--- src/rtl/imem_loader.sv ---
// Boot loader: packs a length-prefixed byte stream into 32-bit words for the instruction memory.
// Optional trailing XOR checksum byte when IMEM_LOADER_CHECKSUM_EN is defined.
module imem_loader #(
  parameter int          IMEM_WORDS = 64,
  parameter logic [31:0] BASE_ADDR  = 32'h0
) (
  input  logic        clock,
  input  logic        reset_n,
  input  logic [7:0]  rx_data,
  input  logic        rx_valid,
  output logic        rx_ready,
  output logic        imem_we,
  output logic [31:0] imem_addr,
  output logic [31:0] imem_wdata,
  output logic        cpu_reset_n,
  output logic        load_done,
  output logic        load_error
);

  localparam int             WCW       = $clog2(IMEM_WORDS + 1);
  localparam logic [15:0]    MAX_WORDS = 16'(IMEM_WORDS);
  localparam logic [WCW-1:0] WORD_ONE  = {{(WCW-1){1'b0}}, 1'b1};
  localparam logic [WCW-1:0] WORD_ZERO = {WCW{1'b0}};

  typedef enum logic [2:0] {
    ST_IDLE   = 3'd0,
    ST_LEN_LO = 3'd1,
    ST_LEN_HI = 3'd2,
    ST_DATA   = 3'd3,
`ifdef IMEM_LOADER_CHECKSUM_EN
    ST_CSUM   = 3'd4,
`endif
    ST_DONE   = 3'd5,
    ST_ERROR  = 3'd6
  } state_e;

`ifdef IMEM_LOADER_CHECKSUM_EN
  localparam state_e ST_AFTER_DATA = ST_CSUM;
`else
  localparam state_e ST_AFTER_DATA = ST_DONE;
`endif

  state_e         state_q, state_d;
  logic [7:0]     len_lo_q, len_lo_d;
  logic [WCW-1:0] n_q, n_d;
  logic [WCW-1:0] word_idx_q, word_idx_d;
  logic [1:0]     byte_cnt_q, byte_cnt_d;
  logic [31:0]    word_q, word_d;
  logic           rx_ready_q, rx_ready_d;
  logic           we_q, we_d;
  logic [31:0]    addr_q, addr_d;
  logic [31:0]    wdata_q, wdata_d;
  logic           cpu_rst_n_q, cpu_rst_n_d;
  logic           done_q, done_d;
  logic           err_q, err_d;

  logic           hs_s;
  logic [15:0]    len_s;
  logic [31:0]    asm_s;
  logic [31:0]    offset_s;
  logic           last_word_s;

  assign hs_s        = rx_valid & rx_ready_q;
  assign len_s       = {rx_data, len_lo_q};
  // Bytes shift in from the top so the first byte of a word ends up in [7:0].
  assign asm_s       = {rx_data, word_q[31:8]};
  assign offset_s    = {{(30-WCW){1'b0}}, word_idx_q, 2'b00};
  assign last_word_s = ((word_idx_q + WORD_ONE) == n_q);

`ifdef IMEM_LOADER_CHECKSUM_EN
  logic [7:0] csum_q, csum_d;

  function automatic logic [7:0] csum_next(input logic [7:0] acc, input logic [7:0] b);
    return acc ^ b;
  endfunction

  // Running XOR of every length and data byte accepted.
  always_comb begin
    csum_d = csum_q;
    if (hs_s && (state_q == ST_LEN_LO || state_q == ST_LEN_HI || state_q == ST_DATA)) begin
      csum_d = csum_next(csum_q, rx_data);
    end else begin
      csum_d = csum_q;
    end
  end

  // Checksum accumulator register.
  always_ff @(posedge clock or negedge reset_n) begin
    if (!reset_n) begin
      csum_q <= 8'h00;
    end else begin
      csum_q <= csum_d;
    end
  end
`endif

  // Next-state, datapath and registered-output decode.
  always_comb begin
    state_d    = state_q;
    len_lo_d   = len_lo_q;
    n_d        = n_q;
    word_idx_d = word_idx_q;
    byte_cnt_d = byte_cnt_q;
    word_d     = word_q;
    we_d       = 1'b0;
    addr_d     = addr_q;
    wdata_d    = wdata_q;

    case (state_q)
      ST_IDLE: begin
        state_d = ST_LEN_LO;
      end
      ST_LEN_LO: begin
        if (hs_s) begin
          len_lo_d = rx_data;
          state_d  = ST_LEN_HI;
        end else begin
          state_d  = ST_LEN_LO;
        end
      end
      ST_LEN_HI: begin
        if (hs_s) begin
          if (len_s == 16'd0) begin
            state_d = ST_AFTER_DATA;
          end else if (len_s > MAX_WORDS) begin
            state_d = ST_ERROR;
          end else begin
            state_d    = ST_DATA;
            n_d        = len_s[WCW-1:0];
            word_idx_d = WORD_ZERO;
            byte_cnt_d = 2'd0;
          end
        end else begin
          state_d = ST_LEN_HI;
        end
      end
      ST_DATA: begin
        if (hs_s) begin
          word_d     = asm_s;
          byte_cnt_d = byte_cnt_q + 2'd1;
          if (byte_cnt_q == 2'd3) begin
            we_d       = 1'b1;
            addr_d     = BASE_ADDR + offset_s;
            wdata_d    = asm_s;
            word_idx_d = word_idx_q + WORD_ONE;
            state_d    = last_word_s ? ST_AFTER_DATA : ST_DATA;
          end else begin
            state_d    = ST_DATA;
          end
        end else begin
          state_d = ST_DATA;
        end
      end
`ifdef IMEM_LOADER_CHECKSUM_EN
      ST_CSUM: begin
        if (hs_s) begin
          state_d = (rx_data == csum_q) ? ST_DONE : ST_ERROR;
        end else begin
          state_d = ST_CSUM;
        end
      end
`endif
      ST_DONE:  state_d = ST_DONE;
      ST_ERROR: state_d = ST_ERROR;
      default:  state_d = ST_IDLE;
    endcase

    // No byte is taken in the cycle that drives a memory write.
    rx_ready_d  = (state_d == ST_LEN_LO) || (state_d == ST_LEN_HI) ||
`ifdef IMEM_LOADER_CHECKSUM_EN
                  (state_d == ST_CSUM) ||
`endif
                  ((state_d == ST_DATA) && !we_d);
    cpu_rst_n_d = (state_q == ST_DONE);
    done_d      = (state_q == ST_DONE);
    err_d       = (state_q == ST_ERROR);
  end

  // State and output registers.
  always_ff @(posedge clock or negedge reset_n) begin
    if (!reset_n) begin
      state_q     <= ST_IDLE;
      len_lo_q    <= 8'h00;
      n_q         <= WORD_ZERO;
      word_idx_q  <= WORD_ZERO;
      byte_cnt_q  <= 2'd0;
      word_q      <= 32'h0;
      rx_ready_q  <= 1'b0;
      we_q        <= 1'b0;
      addr_q      <= BASE_ADDR;
      wdata_q     <= 32'h0;
      cpu_rst_n_q <= 1'b0;
      done_q      <= 1'b0;
      err_q       <= 1'b0;
    end else begin
      state_q     <= state_d;
      len_lo_q    <= len_lo_d;
      n_q         <= n_d;
      word_idx_q  <= word_idx_d;
      byte_cnt_q  <= byte_cnt_d;
      word_q      <= word_d;
      rx_ready_q  <= rx_ready_d;
      we_q        <= we_d;
      addr_q      <= addr_d;
      wdata_q     <= wdata_d;
      cpu_rst_n_q <= cpu_rst_n_d;
      done_q      <= done_d;
      err_q       <= err_d;
    end
  end

  assign rx_ready    = rx_ready_q;
  assign imem_we     = we_q;
  assign imem_addr   = addr_q;
  assign imem_wdata  = wdata_q;
  assign cpu_reset_n = cpu_rst_n_q;
  assign load_done   = done_q;
  assign load_error  = err_q;

endmodule

--- config.mk ---
export PLATFORM = asap7
export DESIGN_NAME = imem_loader
export DESIGN_NICKNAME = d
export VERILOG_FILES = /design/src/rtl/imem_loader.sv
export SDC_FILE = /design/constraint.sdc
export NUM_CORES = 1
export LEC_CHECK = 0
export BUFFER_PORTS_ARGS = -buffer_cell BUFx2_ASAP7_75t_R
export CORE_MARGIN = 2
export CORE_UTILIZATION = 36
export CORNER = TC
export DETAILED_ROUTE_END_ITERATION = 12
export GPL_TIMING_DRIVEN = 0
export RECOVER_POWER = 50
export SLEW_MARGIN = 20
export SYNTH_ARGS = -nofsm -noshare
export SYNTH_HDL_FRONTEND = slang
export SYNTH_SLANG_ARGS = --single-unit
--- constraint.sdc ---
# times in ps, capacitances in fF
create_clock -name clock -period 340 [get_ports clock]
set_clock_uncertainty 20 [all_clocks]
set_input_delay 68 -clock clock [delete_from_list [all_inputs] [get_ports clock]]
set_output_delay 68 -clock clock [all_outputs]
set_load 5 [all_outputs]
==> run_results.csv <==
group,metric,value,unit
outcome,status,"finished, final reports clean",
cts,cts_max_path_buffers,2,
logic_synthesis,ys.flop_type,"DFFASRHQNx1",
critical_path,rr_worst_depth,6,
placed_design,numPortBuffers,54,
detailed_routing,drc,0,
cells_and_area,stdcell_count,735,
logic_synthesis,ys_seq_area_share,53.86,%
critical_path,path_buf_inv,1,
cts,tritoncts,"built",
logic_synthesis,synth.avg_cell_area,0.1497,sq um
sta,layout_worst_path_cycle_share,97.43,%
sta,fin_tns_setup,0,ps
detailed_routing,vias,4273,
sta,rsz0062_at_grt,"no",
cells_and_area,syn2layout_area_growth,21.68,%
logic_synthesis,syn_inst,442,
sta,worstMarginPinSlew,166.3,ps
cts,path_clk_slew,29,ps
detailed_routing,wl_per_cell,1.790,um
detailed_routing,firstDrtPassIters,3,
cells_and_area,final_cell_mix,"104 x BUFx2, 94 x DFFASRHQNx1, 94 x TIEHIx1",
sta,maxSlewViolCount,0,
detailed_routing,route.m4.wl,142,um
power_and_ir_drop,irDropWorstVdd,0.001711,V
critical_path,crit_family,"simple AND/OR/NAND/NOR gates",
floorplanning,row_count,49,
logic_synthesis,ys_ff_latch,94,
sta,setup_viol,0,
cts,htree_levels,3,
cells_and_area,drive_above_1_share,34.85,%
min_path,hold_end,"word_q[26]",
critical_path,crit_type,"flip-flop to flip-flop",
floorplanning,core_area,178.6,sq um
logic_synthesis,synthArstFlopShare,100.0,%
grt,grt_pass1_wl,2101,um
sta,period_needed,331.3,ps
critical_path,crit_path_top_delay_cell,"DFFASRHQNx1",
cells_and_area,fillerInstances,944,
detailed_routing,wl_m3,604,um
placed_design,place_area,79.05,sq um
cells_and_area,antennaDiodeCount,0,
cells_and_area,final_common_cell,"BUFx2",
min_path,hold_class,"input port to flip-flop",
power_and_ir_drop,p_leak,0.06199,uW
sta,hold_violations,0,
grt,grt_pass1_vias,3981,
critical_path,reg2reg_from,"state_q[0]",
logic_synthesis,synth.distinct_cells,33,
placed_design,place_hpwl,1042,um
floorplanning,initial_core_util,37.04,%
power_and_ir_drop,powerDensity,6489,nW/um^2
cts,cts_root_buffer,"BUFx4",
detailed_routing,detail_route.vias_per_cell,5.814,
sta,relSlewSlack,48.03,%
critical_path,path_cells,"INVx1, OR5x2, AOI211x1, OR2x6, AND4x1, AO21x2",
cells_and_area,num-nets-final,644,
flow_run,maxCapViolCount,0,
floorplanning,die_height,17.56,um
floorplanning,dieWidth,17.56,um
logic_synthesis,yosys_warnings,1,
detailed_routing,drt_iter0_markers,85,
detailed_routing,drt-total-wl,1316,um
detailed_routing,drt-m2-wl,519,um
logic_synthesis,netlist_area,66.16,sq um
critical_path,slowest_delay,82,ps
min_path,hold_start,"rx_data[2]",
floorplanning,io_pins,80,
critical_path,path_max_fanout,6,
floorplanning,dieArea,308.2,sq um
cts,cts.sinks,94,
min_path,hold_path_depth,2,
critical_path,r2r_end,"byte_cnt_q[1]",
grt,grt_overflow,0,
critical_path,worstPathArrival,361,ps
grt,grt_max_degree,38,
sta,timing.fmax,3.019,GHz
power_and_ir_drop,total_power,522.4,uW
placed_design,routabilityCongestion,0.5418,
cts,clk_latency,66,ps
cells_and_area,stdcell_area,80.51,sq um
critical_path,critPathLaunchType,"flip-flop",
critical_path,r2r_slack,9,ps
grt,grtUsageTotal,5.353,%
cts,cts_made_buffers,9,
critical_path,end_kind,"flip-flop",
detailed_routing,ant_nets,0,
cells_and_area,final_util,45.08,%
placed_design,dp_cells,714,
critical_path,cp.required,370,ps
-- synthesized netlist by cell type, types with 3 or more instances --
library cell / number / area share (%)
NOR2x1: 15 / 2.0
OR4x1: 5 / 0.77
OAI21x1: 5 / 0.88
AND3x1: 6 / 0.79
AND4x1: 3 / 0.46
NAND2x1: 43 / 5.7
AOI21x1: 25 / 4.4
AO21x1: 25 / 3.3
BUFx2: 44 / 4.8
XNOR2x2: 9 / 2.2
OR3x1: 10 / 1.3
OA21x2: 42 / 6.5
AND2x2: 32 / 4.2
INVx1: 58 / 3.8
XOR2x2: 3 / 0.73
DFFASRHQNx1: 94 / 54
OR2x2: 3 / 0.40
-- sequential cells by signal (all words and copies together) (netlist names) --
register    count
n_q             7
load_error      1
word_idx_q      7
imem_we         1
rx_ready        1
byte_cnt_q      2
imem_wdata     32
imem_addr       7
word_q         24
len_lo_q        8
load_done       1
state_q         3
-- metal layers --
metal  GRT usage, %  share of wire (%)
M7                0                  0
M6                0                  0
M5            1.714                3.8
M4            2.510                 11
M3            10.01                 46
M2            12.09                 39
-- cells by family after synthesis --
kind of cell / Yosys count / share of synthesized area (%)
adder cells (fa/ha/maj): 1 / 0.1983
AO/OA/AOI/OAI: 104 / 16.57
buffers and inverters: 105 / 9.233
other: 2 / 0.1322
flip-flops: 94 / 53.86
XOR/XNOR: 12 / 2.909
AND/OR/NAND/NOR: 124 / 17.10
-- repair_timing --
action / in CTS / in global routing
pin swaps: 1 / 0
gates cloned: 0 / 0
setup buffers: 2 / 1
hold buffers: 2 / 1
setup endpoints to repair: 58 / 13
hold endpoints to repair: 16 / 16
resized for setup: 2 / 2
-- how the worst max path moves through the flow --
| stage | startpoint | to | slack [ps] | cells past startpoint |
|---|---|---|---|---|
| final | state_q[0] | byte_cnt_q[1] | 9 | 6 |
| after global routing | state_q[0] | byte_cnt_q[1] | 0.5 | 6 |
| after CTS | byte_cnt_q[0] | imem_wdata[29] | 0.6 | 6 |
| after detailed placement | rx_data[0] | byte_cnt_q[1] | -44 | 8 |
| after global placement | rx_data[0] | byte_cnt_q[1] | -40 | 8 |
| after floorplan | rx_data[1] | byte_cnt_q[1] | 1 | 7 |
-- through the flow --
step	setup WS (ps)	hold WS, ps
after global routing	0.4822	1.165
after floorplan	1.100	26.84
after global placement	-39.99	40.23
final	8.726	5.649
after detailed placement	-44.41	40.59
after CTS	0.6024	0.1759
-- area by class of cell --
class / instances / area, sq um / share of cell area, %
tap: 98 / 2.858 / 3.549
tie: 119 / 5.205 / 6.465
inverter: 59 / 2.624 / 3.260
clock inverter: 4 / 0.3791 / 0.4708
timing repair buffer: 63 / 4.636 / 5.759
clock buffer: 11 / 1.196 / 1.485
sequential: 94 / 35.63 / 44.26
multi-input combinational: 241 / 24.47 / 30.39
buffer: 46 / 3.514 / 4.364
-- where the power goes --
| part | total [uW] | internal, uW | switching (uW) |
|---|---|---|---|
| clock network | 183 | 69.7 | 113 |
| logic | 73.9 | 22.3 | 51.6 |
| registers | 266 | 263 | 3.00 |
No activity file was read; power rests on OpenSTA's default activity.
